**src/rtl/mem_wb_pkg.sv**
```systemverilog
// rtl/mem_wb_pkg.sv - shared types and constants for the memory/writeback stage
package mem_wb_pkg;

  localparam int DEF_DATA_W         = 32;
  localparam int DEF_ADDR_W         = 32;
  localparam int DEF_REG_AW         = 3;
  localparam int DEF_TIMEOUT_CYCLES = 16;

  // Word accesses only: any set bit under this mask is a misaligned address.
  localparam logic [1:0] ALIGN_MASK = 2'b11;

  typedef enum logic [1:0] {
    IDLE     = 2'd0,
    MEM_WAIT = 2'd1,
    WB       = 2'd2
  } state_t;

  function automatic logic is_misaligned(input logic [1:0] addr_lsb);
    return |(addr_lsb & ALIGN_MASK);
  endfunction

endpackage

```
**src/rtl/mem_wb_timeout.sv**
```systemverilog
// rtl/mem_wb_timeout.sv - saturating clear/enable counter with terminal-count flag
module mem_wb_timeout #(
  parameter int TIMEOUT_CYCLES = 16
) (
  input  logic clk,
  input  logic rst_n,
  input  logic clr,
  input  logic en,
  output logic tc
);

  localparam int CW = $clog2(TIMEOUT_CYCLES);
  localparam logic [CW-1:0] TC_VAL = CW'(TIMEOUT_CYCLES - 1);

  logic [CW-1:0] cnt;

  assign tc = (cnt == TC_VAL);

  // Stops at the terminal count so it can never wrap back to zero.
  always_ff @(posedge clk) begin
    if (!rst_n || clr) begin
      cnt <= '0;
    end else if (en && !tc) begin
      cnt <= cnt + 1'b1;
    end
  end

endmodule

```
**src/rtl/mem_wb_stage.sv**
```systemverilog
// rtl/mem_wb_stage.sv - memory access and register writeback stage; optional bypass via MEM_WB_FWD_EN
module mem_wb_stage
  import mem_wb_pkg::*;
#(
  parameter int DATA_W         = DEF_DATA_W,
  parameter int ADDR_W         = DEF_ADDR_W,
  parameter int REG_AW         = DEF_REG_AW,
  parameter int TIMEOUT_CYCLES = DEF_TIMEOUT_CYCLES
) (
  input  logic              clk,
  input  logic              rst_n,
  input  logic              ex_valid,
  output logic              ex_ready,
  input  logic [DATA_W-1:0] ex_result,
  input  logic [REG_AW-1:0] ex_dest_reg,
  input  logic              ex_w_enable,
  input  logic              ex_is_load,
  input  logic              ex_is_store,
  input  logic [ADDR_W-1:0] ex_mem_addr,
  input  logic [DATA_W-1:0] ex_store_data,
  output logic              dm_req,
  output logic              dm_we,
  output logic [ADDR_W-1:0] dm_addr,
  output logic [DATA_W-1:0] dm_wdata,
  input  logic [DATA_W-1:0] dm_rdata,
  input  logic              dm_ack,
  output logic              rf_we,
  output logic [REG_AW-1:0] rf_waddr,
  output logic [DATA_W-1:0] rf_wdata,
  output logic              mem_err,
  input  logic              err_clr,
  output logic              fwd_valid,
  output logic [REG_AW-1:0] fwd_reg,
  output logic [DATA_W-1:0] fwd_value
);

  state_t            state;
  logic [REG_AW-1:0] dest_q;
  logic              tmo_tc;
  logic              mem_op;
  logic              bad_op;

  assign ex_ready = (state == IDLE);
  assign mem_op   = ex_is_load | ex_is_store;
  assign bad_op   = is_misaligned(ex_mem_addr[1:0]) | (ex_is_load & ex_is_store);

  mem_wb_timeout #(
    .TIMEOUT_CYCLES(TIMEOUT_CYCLES)
  ) u_timeout (
    .clk  (clk),
    .rst_n(rst_n),
    .clr  (state != MEM_WAIT),
    .en   ((state == MEM_WAIT) && !dm_ack),
    .tc   (tmo_tc)
  );

  always_ff @(posedge clk) begin
    if (!rst_n) begin
      state    <= IDLE;
      dm_req   <= 1'b0;
      dm_we    <= 1'b0;
      dm_addr  <= '0;
      dm_wdata <= '0;
      rf_we    <= 1'b0;
      rf_waddr <= '0;
      rf_wdata <= '0;
      mem_err  <= 1'b0;
      dest_q   <= '0;
    end else begin
      rf_we <= 1'b0;
      // Clear first so an error raised below in the same cycle wins.
      if (err_clr) mem_err <= 1'b0;
      case (state)
        IDLE: begin
          if (ex_valid) begin
            if (mem_op) begin
              if (bad_op) begin
                mem_err <= 1'b1;
              end else begin
                dm_req   <= 1'b1;
                dm_we    <= ex_is_store;
                dm_addr  <= ex_mem_addr;
                dm_wdata <= ex_is_store ? ex_store_data : '0;
                dest_q   <= ex_dest_reg;
                state    <= MEM_WAIT;
              end
            end else if (ex_w_enable) begin
              rf_we    <= 1'b1;
              rf_waddr <= ex_dest_reg;
              rf_wdata <= ex_result;
            end
          end
        end
        MEM_WAIT: begin
          // Ack is checked before the timeout so a last-cycle ack completes normally.
          if (dm_ack) begin
            dm_req <= 1'b0;
            if (!dm_we) begin
              rf_we    <= 1'b1;
              rf_waddr <= dest_q;
              rf_wdata <= dm_rdata;
              state    <= WB;
            end else begin
              state <= IDLE;
            end
          end else if (tmo_tc) begin
            dm_req  <= 1'b0;
            mem_err <= 1'b1;
            state   <= IDLE;
          end
        end
        WB:      state <= IDLE;
        default: state <= IDLE;
      endcase
    end
  end

`ifdef MEM_WB_FWD_EN
  // rf_we is already high for the whole WB cycle, so it covers the load bypass too.
  assign fwd_valid = rf_we;
  assign fwd_reg   = rf_waddr;
  assign fwd_value = rf_wdata;
`else
  assign fwd_valid = 1'b0;
  assign fwd_reg   = '0;
  assign fwd_value = '0;
`endif

endmodule

```
**config.mk**
```make
export PLATFORM = ihp-sg13g2
export DESIGN_NAME = mem_wb_stage
export DESIGN_NICKNAME = d
export VERILOG_FILES = /design/src/rtl/mem_wb_pkg.sv /design/src/rtl/mem_wb_timeout.sv /design/src/rtl/mem_wb_stage.sv
export SDC_FILE = /design/constraint.sdc
export NUM_CORES = 1
export LEC_CHECK = 0
export BUFFER_PORTS_ARGS = -buffer_cell sg13g2_buf_2
export CAP_MARGIN = 15
export CORE_MARGIN = 18
export CORE_UTILIZATION = 44
export DETAILED_ROUTE_END_ITERATION = 10
export PLACE_DENSITY = 0.78
export RECOVER_POWER = 100
export SLEW_MARGIN = 20
export SYNTH_ARGS = -nofsm -noshare
export SYNTH_HDL_FRONTEND = slang
export SYNTH_HIERARCHICAL = 1
export SYNTH_SLANG_ARGS = --single-unit
```
**constraint.sdc**
```tcl
create_clock -name clk -period 1.11 [get_ports clk]
set_input_delay 0.111 -clock clk [delete_from_list [all_inputs] [get_ports clk]]
set_output_delay 0.111 -clock clk [all_outputs]
set_load 0.05 [all_outputs]
```
# After elaboration in Yosys (flattened, before gate mapping)

Index checks and enable logic that the tools add are counted.

Output and inout port bits: 140
Bits of input ports: 139
Logic and storage cells: 79
Register bits: 112

Multiplexer cells: 39
Add/sub/neg operators: 1
Bitwise gates (word level): 4
Reduce and logical (&&, ||, !) cells: 13
Equal/unequal tests: 11

Operators with widths:

| operator            | count |
|---|---|
| $mux 32             | 6 |
| $pmux 32 s2         | 1 |
| $mux 1              | 16 |
| $mux 3              | 5 |
| $mux 2              | 6 |
| $ne 2x2->1 const B  | 5 |
| $reduce_and 4->1    | 2 |
| $ne 2x1->1 const B  | 3 |
| $pmux 1 s2          | 3 |
| $pmux 3 s2          | 1 |
| $reduce_and 6->1    | 1 |
| $reduce_and 5->1    | 1 |
| $add 4x1->4 const B | 1 |
| $eq 4x4->1 const B  | 1 |
| $pmux 2 s2          | 1 |
| $logic_not 1->1     | 3 |
| $ne 3x2->1 const B  | 1 |
| $eq 2x1->1 const B  | 1 |
| $logic_and 1x1->1   | 2 |
| $logic_not 2->1     | 1 |
| $or 1x1->1          | 2 |
| $reduce_bool 2->1   | 1 |
| $reduce_or 2->1     | 1 |
| $and 1x1->1         | 1 |
| 2 further kinds     | 2 |

# Logic depth before layout (Yosys ltp)

Gate-level depths: netlist of run 1.

Depth in word-level cells: 6
Gate-level depth with buffers: 8
Gate-level depth less buffers: 5

# By module

The synthesis of run 1 kept the hierarchy.

By module, submodules not included:

| module         | area an instance (um2) | sequential area each (um2) | cells an instance | instances |
|---|---|---|---|---|
| mem_wb_stage   | 9942.9                 | 5290.8                     | 574               | 1 |
| mem_wb_timeout | 355.6                  | 196.0                      | 22                | 1 |

# Least setup slack after synthesis of run 1

OpenSTA, ideal clock, no wires.

Kind: register -> register
Start: reg state[1]
End: reg rf_waddr[0]
Setup time: 127 ps
Required time: 983 ps
Setup slack: -41 ps
Period minus slack after synthesis: 1151 ps
Path buffers: 3
Stages on the path, launching flop included: 8
Arrival: 1023 ps
Path through: dfrbpq_1 nor2_2 nand4_1 buf_4 and2_1 buf_8 buf_16 o21ai_1

Word-level cells in the longest chain between the ends: 3
Elaborated cells on any way between the ends: 10
Those cells by class: eq/ne: 6; mux: 1; reduce/logical: 3

Ends and longest elaborated chain:

| element                                            | line                | text |
|---|---|---|
| start: declaration                                 | mem_wb_stage.sv:37  | `state_t state;` |
| start signal: assignment                           | mem_wb_stage.sv:59  | `state <= IDLE;` |
| start signal: assignment                           | mem_wb_stage.sv:85  | `state <= MEM_WAIT;` |
| start signal: assignment                           | mem_wb_stage.sv:102 | `state <= WB;` |
| $logic_not 2->1 (*)                                | -                   |  |
| via ex_ready                                       | mem_wb_stage.sv:13  | `output logic ex_ready,` |
| $ne 2x2->1 (no line), or another cell as far along | -                   |  |
| $reduce_and 6->1 (no line)                         | -                   |  |
| end signal: assignment                             | mem_wb_stage.sv:89  | `rf_waddr <= ex_dest_reg;` |
| end signal: assignment                             | mem_wb_stage.sv:100 | `rf_waddr <= dest_q;` |
| end: declaration                                   | mem_wb_stage.sv:28  | `output logic [REG_AW-1:0] rf_waddr,` |

Mark *: on every way through the listed nets, which the timed path passes. The rest lies on a longest branch.
A chain may end at the register's enable or synchronous reset.

# Final worst setup path of run 1

Start: reg state[1]
End: reg rf_wdata[20]

Word-level cells in the longest chain between the ends: 3
Elaborated cells on any way between the ends: 10
Those cells by class: eq/ne: 6; mux: 1; reduce/logical: 3

Ends and longest elaborated chain:

| element                                            | line                | text |
|---|---|---|
| $eq 2x1->1 or $logic_not 2->1 (tied branches)      | mem_wb_stage.sv:73  | `case (state)` |
| $ne 2x2->1 (no line), or another cell as far along | -                   |  |
| $reduce_and 6->1 (no line)                         | -                   |  |
| end signal: assignment                             | mem_wb_stage.sv:90  | `rf_wdata <= ex_result;` |
| end signal: assignment                             | mem_wb_stage.sv:101 | `rf_wdata <= dm_rdata;` |
| end: declaration                                   | mem_wb_stage.sv:29  | `output logic [DATA_W-1:0] rf_wdata,` |

Parallel ways exist; a longest one is shown, timed or not.

==> metrics.csv, run 1 <==
metric,value,unit
grt total ovfl,0,
"Cell Area, Placed",13500,µm²
DRC Markers,0,
relative slew slack,90.0,%
Routed WL,27300,µm
# clock sinks,112,
XOR/XNOR Fraction of Synth Area,0.141,%
Synth top cells by count,"112 x dfrbpq_1, 103 x o21ai_1, 98 x nand3_1, 70 x nand2_1, 65 x buf_1",
GP Congestion,0.606,
vias post-DR,5680,
Tmin final,1030,ps
RSZ-0062 raised after global routing,false,
Yosys top cell by area,dfrbpq_1,
final net count,1219,
CP arrival,1200,ps
antenna violations before repair,0,
CTS Buffer Depth,2,
vias per cell,5.20,
register area share after synthesis,53.3,%
post-route cell area,15200,µm²
"Max FO, Critical Path",8,
post-route antenna net violation count,0,
CTS root buffer,buf_8,
worst-margin pin slew,250,ps
Filler cells,1146,
status,finished with violations,
Hold WS,21.4,ps
simple-gate share of the synthesized area,20.2,%
crit end category,flop,
area of the multi-input gates,3740,µm²
initial core utilization,44.6,%
CP Cell Sequence,nand2b_1 > buf_4 > buf_1 > mux2_1 > nand2_1 > o21ai_1,
# Taps,0,
complex-gate fraction of the synthesized area,9.90,%
TritonCTS clock tree,built,
failing checks,fanout limit,
Synth top area share,53.3,%
largest net degree at the start of global routing,17,
Hold WC Path Type,input pin to flop,
Detailed Route Iter0 Violations,396,
Area growth syn-to-layout,47.5,%
Worst Skew,4.63,ps
ratio of cells with drive above 1 in the final layout,17.1,%
top-count cell post-synth,dfrbpq_1,
Design Power,10.1,mW
WP data required,1280,ps
Max Slew Vio Count,0,
startpoint types,flop,
area of the die,35700,µm²
I/O Pins,279,
synth warn,4,
ys flop type,dfrbpq_1,
vias in the first global route,5600,
htree depth,4,
post-synthesis register bit count,112,
drt pass-1 iters,4,
TritonCTS buffer count,17,
final setup fails,0,
slowest CP cell,dfrbpq_2,
fin util,65.8,%
global router's overall resource usage,10.0,%
Chip Width,189,µm
largest cells by area after synthesis,"dfrbpq_1 53%, o21ai_1 9.1%, nand3_1 8.6%",
Netlist cell types,30,
post-route clock period utilization,92.7,%
Syn Inst Count,596,
Worst VDD drop,8.44,mV
synthesized area,10300,µm²
Worst-Skew Late Latency,300,ps
IO buf count,242,
LEAKAGE,602,nW
setup bufs post-CTS,0,
Antenna Cells,0,
Synth Area per Inst,17.3,µm²
register area,5490,µm²
wire length of the first global-routing pass,40300,µm
mux cell area share after synthesis,6.17,%
dpl hpwl,21200,µm
Worst-path clk slew,30,ps
drt wl/cell,24.9,µm
Die Y,189,µm
final hold viol count,0,
largest family of logic cells by synthesized area,simple AND/OR/NAND/NOR gates,
type of the worst setup path,flop to flop,
PD cells,668,nW/µm²
max-fanout violation count,1,
"slowest stage delay, CP",190,ps
maxcap violations,0,
Core Region,23100,µm²
Max Freq,972,MHz
Site Rows,40,
## flip-flops by register name (all words and copies together) (netlist names)
signal	flops
dm_wdata	32
state	2
rf_wdata	32
dm_we	1
u_timeout/cnt	4
dm_req	1
rf_waddr	3
dest_q	3
rf_we	1
dm_addr	32
mem_err	1
## layout make-up
cell class | instances | area share, %
clock buffer | 32 | 5.65
inverter | 4 | 0.143
multi-input combinational | 382 | 24.6
sequential | 112 | 36.1
tie | 148 | 7.07
timing repair buffer | 415 | 26.4
## final timing paths
| check | cells past startpoint | startpoint | end | slack (ps) |
|---|---|---|---|---|
| worst max-delay path | 6 | state[1] | rf_wdata[20] | 80 |
| worst min-delay path | 4 | err_clr | mem_err | 20 |
| worst max register to register | 6 | state[1] | rf_wdata[20] | 80 |
| worst min register to register | 1 | state[1] | rf_we | 270 |
## cell usage in the layout (no fill, tap or decap), types with 5 or more instances in the layout
| cell | instances |
|---|---|
| o21ai_1 | 103 |
| buf_1 | 198 |
| buf_4 | 10 |
| dfrbpq_1 | 111 |
| nand4_1 | 38 |
| nor3_1 | 6 |
| buf_16 | 16 |
| tiehi | 112 |
| dlygate4sd3_1 | 64 |
| mux2_1 | 35 |
| buf_2 | 154 |
| nand2_1 | 70 |
| nor2_1 | 8 |
| buf_8 | 5 |
| tielo | 36 |
| a21oi_1 | 6 |
| nand3_1 | 98 |
## cell families (layout without fill, tap and decap cells)
family          count (synthesis)  after routing
mux                            35             35
other cells                     3            148
compound gates                111            111
buf+inv                        99            451
xor+xnor                        1              1
flops                         112            112
simple gates                  235            235
## metal layers
metal / track usage (%) / part of all wire [%] / wire, µm
Metal2: 27.5 / 56 / 15300
Metal3: 14.1 / 40 / 10900
Metal4: 0.138 / 3.8 / 1030
Metal5: 0 / 0.044 / 12
## critical path: cells and delay by family, from the launching register on
kind / cells / cell delay, ps
buf+inv: 2 / 320
flops: 1 / 190
mux: 1 / 150
simple gates: 2 / 140
compound gates: 1 / 100
## power by group
group          switching [mW]  internal, mW
registers              0.0300          5.58
logic                   0.637         0.430
clock network            1.16          2.31
## through the flow
stage / TNS, ps / cells / worst slack (ps)
after floorplan: -61.4 / 741 / -2.52
after global placement: 0 / 997 / 38.0
after detailed placement: -11.0 / 997 / -11.0
after CTS: 0 / 1093 / 57.1
after global routing: 0 / 1093 / 4.04
final: 0 / 1093 / 81.2
## timing repair
item	in CTS	in global routing
resized for setup	0	1
endpoints found under the setup margin	0	1
hold buffers	64	0
endpoints found under the hold margin	64	0
No activity file was read; power rests on OpenSTA's default activity.
==> run 2: changes to the inputs <==
==> constraint.sdc (replaced) <==
create_clock -name clk -period 1.11 [get_ports clk]
set_input_delay 0.0555 -clock clk [delete_from_list [all_inputs] [get_ports clk]]
set_output_delay 0.0555 -clock clk [all_outputs]
set_load 0.05 [all_outputs]
==> run 2 against run 1 <==
Against the previous run: the flow still finishes with violations (fanout limit); sequential share of layout area fell by 0.41 points; sequential power is essentially flat; total power is 0.61% higher; worst hold slack worse by 11 ps; wire length rose by 4.0%; clock power hardly changed; maximum frequency down 0.65%; clock skew is essentially flat; register-to-register slack about the same; final cell count increased by 0.46%; critical path type unchanged.
==> metrics.csv, run 2 (synthesized netlist as in run 1, its figures left out) <==
metric,value,unit,change
Setup Total Neg Slack,0,ps,unchanged
vias per cell,5.28,,+1.6%
Regs by FF count,"dm_addr x32, dm_wdata x32, rf_wdata x32",,
Routed WL,28300,µm,+4.0%
grt total ovfl,0,,unchanged
worst-margin pin slew,265,ps,+15.4 ps
Worst-path clk slew,30,ps,about the same
dpl hpwl,20900,µm,-1.3%
global router's overall resource usage,10.5,%,+0.46 points
Tmin final,1040,ps,+6.73 ps
antenna violations before repair,0,,unchanged
"commonest cells after routing, fill and taps aside","188 x buf_1, 159 x buf_2, 112 x tiehi, 111 x dfrbpq_1, 103 x o21ai_1",,
CTS root buffer,buf_8,,
largest net degree at the start of global routing,17,,unchanged
drt wl/cell,25.8,µm,+3.5%
# Taps,0,,unchanged
htree depth,4,,unchanged
Max Freq,966,MHz,-0.65%
startpoint types,flop,,
R2R Path Start,state[1],,
TritonCTS clock tree,built,,
DRC Markers,0,,unchanged
Core Region,23100,µm²,unchanged
Max Slew Vio Count,0,,unchanged
Site Rows,40,,unchanged
final net count,1224,,+0.41%
Hold WC Path Type,input pin to flop,,
vias post-DR,5795,,+2.0%
I/O Pins,279,,unchanged
relative slew slack,89.4,%,-0.61 points
"most common cell after layout, fill and taps aside",buf_1,,
GP Congestion,0.601,,-0.84%
CTS Buffer Depth,2,,unchanged
Worst-Skew Late Latency,300,ps,about the same
Layout Cells excl Fill,1098,,+0.46%
hold path depth,3,,-1
TritonCTS buffer count,17,,unchanged
post-route clock period utilization,93.3,%,+0.61 points
Worst Skew,4.84,ps,+0.212 ps
Hold WS,10.2,ps,-11.2 ps
final setup fails,0,,unchanged
Antenna Cells,0,,unchanged
final hold viol count,0,,unchanged
LEAKAGE,591,nW,-1.8%
IO buf count,242,,unchanged
RSZ-0062 raised after global routing,true,,
area of the die,35700,µm²,unchanged
Reg2Reg Setup Slack,70,ps,about the same
FF-to-FF path depth,6,,unchanged
crit end category,flop,,
"Max FO, Critical Path",8,,unchanged
RR Endpoint,rf_wdata[27],,
DP Cell Count,996,,-0.10%
PD cells,664,nW/µm²,-0.54%
Detailed Route Iter0 Violations,323,,-18%
post-route antenna net violation count,0,,unchanged
initial core utilization,44.6,%,unchanged
ratio of cells with drive above 1 in the final layout,18.1,%,+1.0 points
# clock sinks,112,,unchanged
maxcap violations,0,,unchanged
WP data required,1270,ps,about the same
Die Y,189,µm,unchanged
status,finished with violations,,
hold path endpoint,dm_addr[6],,
Chip Width,189,µm,unchanged
vias in the first global route,5860,,+4.6%
Area growth syn-to-layout,49.2,%,
max-fanout violation count,1,,unchanged
wire length of the first global-routing pass,42400,µm,+5.1%
type of the worst setup path,flop to flop,,
drt pass-1 iters,4,,unchanged
Worst VDD drop,14.4,mV,+71%
min-delay src,rst_n,,
failing checks,fanout limit,,
CP arrival,1200,ps,about the same
==> run 2: cell count changes in the layout (fill, tap and decap cells not counted), sizes merged <==
cell         change
dlygate4sd3      +5
==> run 2: routing by layer <==
layer	GRT usage, %	up-vias	wire length (µm)
Metal1	-	2998	-
Metal2	28.6	2609	15800
Metal3	14.5	186	11300
Metal4	0.639	2	1290
Metal5	0	-	3
==> run 2: how the worst max path moves through the flow <==
stage           startpoint                to  slack (ps)
4_1_cts           state[1]       rf_wdata[6]           4
6_report          state[1]      rf_wdata[27]          70
3_3_place_gp   ex_is_store       dm_wdata[1]          60
2_1_floorplan     state[1]       rf_waddr[0]          -3
5_1_grt           state[1]  u_timeout/cnt[3]          -3
3_5_place_dp   ex_is_store       dm_wdata[0]          -4
==> run 2: final cells by class <==
type | instances | area, µm²
tie cells | 148 | 1070
repair buffers | 420 | 4170
multi-input cells | 382 | 3750
flip-flops and latches | 112 | 5490
inverters | 4 | 21.8
clock buffers | 32 | 858
fillers | 1163 | 7710
==> run 2: what timing repair did <==
item                                   CTS  global route
setup endpoints to repair                0            50
setup buffers                            0             1
endpoints found under the hold margin   66             0
resized for setup                        0            16
hold buffers                            69             0
==> run 2: worst max-delay path: stages, from the launching register on <==
cell and delay, ps:
dfrbpq_2 190, nand2b_1 120, buf_4 130, buf_2 130
mux2_1 150, nand2_1 70, o21ai_1 120
==> run 2: stage by stage <==
step / cell area (µm²) / util, % / power [mW] / worst slack [ps]
6_report: 15400 / 66.6 / 10.2 / 74.5
5_1_grt: 15400 / 66.6 / 10.5 / -2.96
4_1_cts: 15500 / 67.1 / 10.2 / 4.33
3_5_place_dp: 13500 / 58.5 / 6.59 / -3.74
3_3_place_gp: 13500 / 58.5 / 6.57 / 62.5
2_1_floorplan: 11400 / - / 6.28 / -2.52
==> run 2: report_power, final <==
group	internal (mW)	total, mW	switching, mW
clock network	2.31	3.50	1.19
logic	0.451	1.10	0.651
registers	5.58	5.61	0.0301
total	8.34	10.2	1.87
==> run 3: changes to the inputs <==
Settings changed: ABC_AREA set to 1, PLACE_DENSITY 0.78 to 0.79, SYNTH_HIERARCHICAL 1 to not set.
==> run 3 against run 2 <==
Against the previous run: the run still ends with fanout limit unresolved; final area down 0.17%; clock power down 6.9%; sequential share of layout area up 0.071 points; sequential power up 1%; global-route usage about the same; final cell count down 2.9%; critical path type unchanged; largest cell class unchanged.
==> metrics.csv, run 3 <==
metric,value,unit,change
Hold WC Path Type,input pin to flop,,
CTS Buffer Depth,2,,unchanged
GP Congestion,0.606,,+0.73%
R2R Path Start,state[0],,
worst-margin pin slew,262,ps,-3.77 ps
min setup slack post-route,6.34,ps,-68.1 ps
Worst-Skew Late Latency,300,ps,about the same
Synth top cells by count,"112 x dfrbpq_1, 79 x a21oi_1, 68 x o21ai_1, 55 x buf_1, 43 x nor2_1",,
highest metal used,Metal4,,
min-delay src,ex_result[20],,
startpoint types,flop,,
Netlist cell types,27,,-10%
vias per cell,5.01,,-5.1%
Syn Inst Count,548,,-8.1%
PD cells,664,nW/µm²,-0.11%
WP data required,1280,ps,about the same
Worst-path clk slew,30,ps,about the same
dpl hpwl,19500,µm,-6.5%
vias in the first global route,5421,,-7.5%
wire length of the first global-routing pass,39500,µm,-6.9%
CTS root buffer,buf_8,,
wl on Metal2,14800,µm,-6.1%
TritonCTS buffer count,17,,unchanged
Area growth syn-to-layout,58.1,%,
vias post-DR,5339,,-7.9%
# Taps,0,,unchanged
largest cells by area after synthesis,"dfrbpq_1 57%, a21oi_1 7.4%, o21ai_1 6.4%",,
ratio of cells with drive above 1 in the final layout,22.9,%,+4.8 points
initial core utilization,44.5,%,-0.10 points
drt wl/cell,25.4,µm,-1.6%
Hold WS,19.7,ps,+9.49 ps
max-fanout violation count,1,,unchanged
Synth Area per Inst,17.7,µm²,+2.5%
Metal4 wire len,887,µm,-31%
Die Y,185,µm,-2.4%
Core Region,21800,µm²,-5.6%
Max Slew Vio Count,0,,unchanged
"Max FO, Critical Path",8,,unchanged
status,finished with violations,,
relative slew slack,89.6,%,+0.15 points
largest net degree at the start of global routing,17,,unchanged
Regs by FF count,"dm_addr x32, dm_wdata x32, rf_wdata x32",,
Tmin final,1100,ps,+68.1 ps
# clock sinks,112,,unchanged
Antenna Cells,0,,unchanged
Detailed Route Iter0 Violations,322,,-0.31%
TritonCTS clock tree,built,,
Yosys top cell by area,dfrbpq_1,,
"most common cell after layout, fill and taps aside",buf_1,,
IO buf count,242,,unchanged
Synth top area share,56.6,%,+3.3 points
synth warn,1,,-3
RSZ-0062 raised after global routing,true,,
Design Power,10.2,mW,-0.27%
area of the die,34000,µm²,-4.7%
synthesized area,9700,µm²,-5.8%
LEAKAGE,534,nW,-9.6%
fin util,70.4,%,+3.8 points
Chip Width,185,µm,-2.4%
type of the worst setup path,flop to flop,,
maxcap violations,0,,unchanged
register area share after synthesis,56.6,%,+3.3 points
Worst VDD drop,10.0,mV,-31%
post-route clock period utilization,99.4,%,+6.1 points
Site Rows,39,,-2.5%
final hold viol count,0,,unchanged
global router's overall resource usage,10.5,%,-0.021 points
ys flop type,dfrbpq_1,,
CP startpoint,state[0],,
crit end category,flop,,
DRC Markers,0,,unchanged
"commonest cells after routing, fill and taps aside","157 x buf_1, 156 x buf_2, 112 x tiehi, 110 x dfrbpq_1, 96 x dlygate4sd3_1",,
Max Freq,906,MHz,-6.2%
antenna violations before repair,0,,unchanged
CP arrival,1270,ps,+70 ps
Worst Skew,7.88,ps,+3.04 ps
final setup fails,0,,unchanged
grt total ovfl,0,,unchanged
htree depth,4,,unchanged
drt pass-1 iters,4,,unchanged
failing checks,fanout limit,,
post-route antenna net violation count,0,,unchanged
Routed WL,27100,µm,-4.5%
post-synthesis register bit count,112,,unchanged
Place WS,-162,ps,-158 ps
I/O Pins,279,,unchanged
top-count cell post-synth,dfrbpq_1,,
final net count,1207,,-1.4%
Metal3 WL,11400,µm,+1.1%
==> run 3: timing repair <==
item	in CTS	in global routing
endpoints found under the setup margin	9	52
setup buffers	6	7
hold buffers	95	1
pin swaps	3	8
gates resized for setup	5	19
hold endpoints to repair	96	1
==> run 3: metrics by stage <==
stage	TNS [ps]	instance area, µm²	std cells
6_report	0	15300	1066
4_1_cts	0	15300	1059
3_3_place_gp	0	12900	940
2_1_floorplan	0	10800	694
5_1_grt	-1060	15300	1066
3_5_place_dp	-621	12900	941
==> run 3: cells by family (layout without fill, tap and decap cells) <==
logic type      Yosys count  after routing  synth area share (%)
buf+inv                 118            490                  11.9
other cells               2            148                 0.150
flops                   112            112                  56.6
simple gates            103            103                  9.00
xor+xnor                  1              1                 0.150
compound gates          212            212                  22.3
==> run 3: layout make-up <==
class	instances	area, µm²
Clock buffer	17	749
Fill cell	1007	6450
Inverter	38	218
Multi-Input combinational cell	316	3050
Sequential cell	112	5490
Tie cell	148	1070
Timing Repair Buffer	435	4760
==> run 3: worst paths after layout <==
check	to	slack, ps	cells past startpoint
max	rf_wdata[6]	6	9
min	rf_wdata[20]	20	3
max reg2reg	rf_wdata[6]	6	9
min reg2reg	dm_addr[20]	280	2
==> run 3: critical path, stage by stage (launching register included) <==
cell and delay [ps]:
dfrbpq_2 200, nor2_2 80, nand4_1 110, buf_2 120, nand2_2 60, buf_2 90
buf_8 80, buf_8 70, o21ai_1 90, a21oi_2 80
==> run 3: routing by layer <==
layer | track usage, % | vias to the layer above
Metal5 | 0 | -
Metal4 | 0.357 | 0
Metal3 | 15.7 | 138
Metal2 | 27.1 | 2410
Metal1 | - | 2791
==> run 3: where the power goes <==
part           internal, mW  switching [mW]
sequential             5.63          0.0420
clock                  2.16            1.10
combinational         0.530           0.716
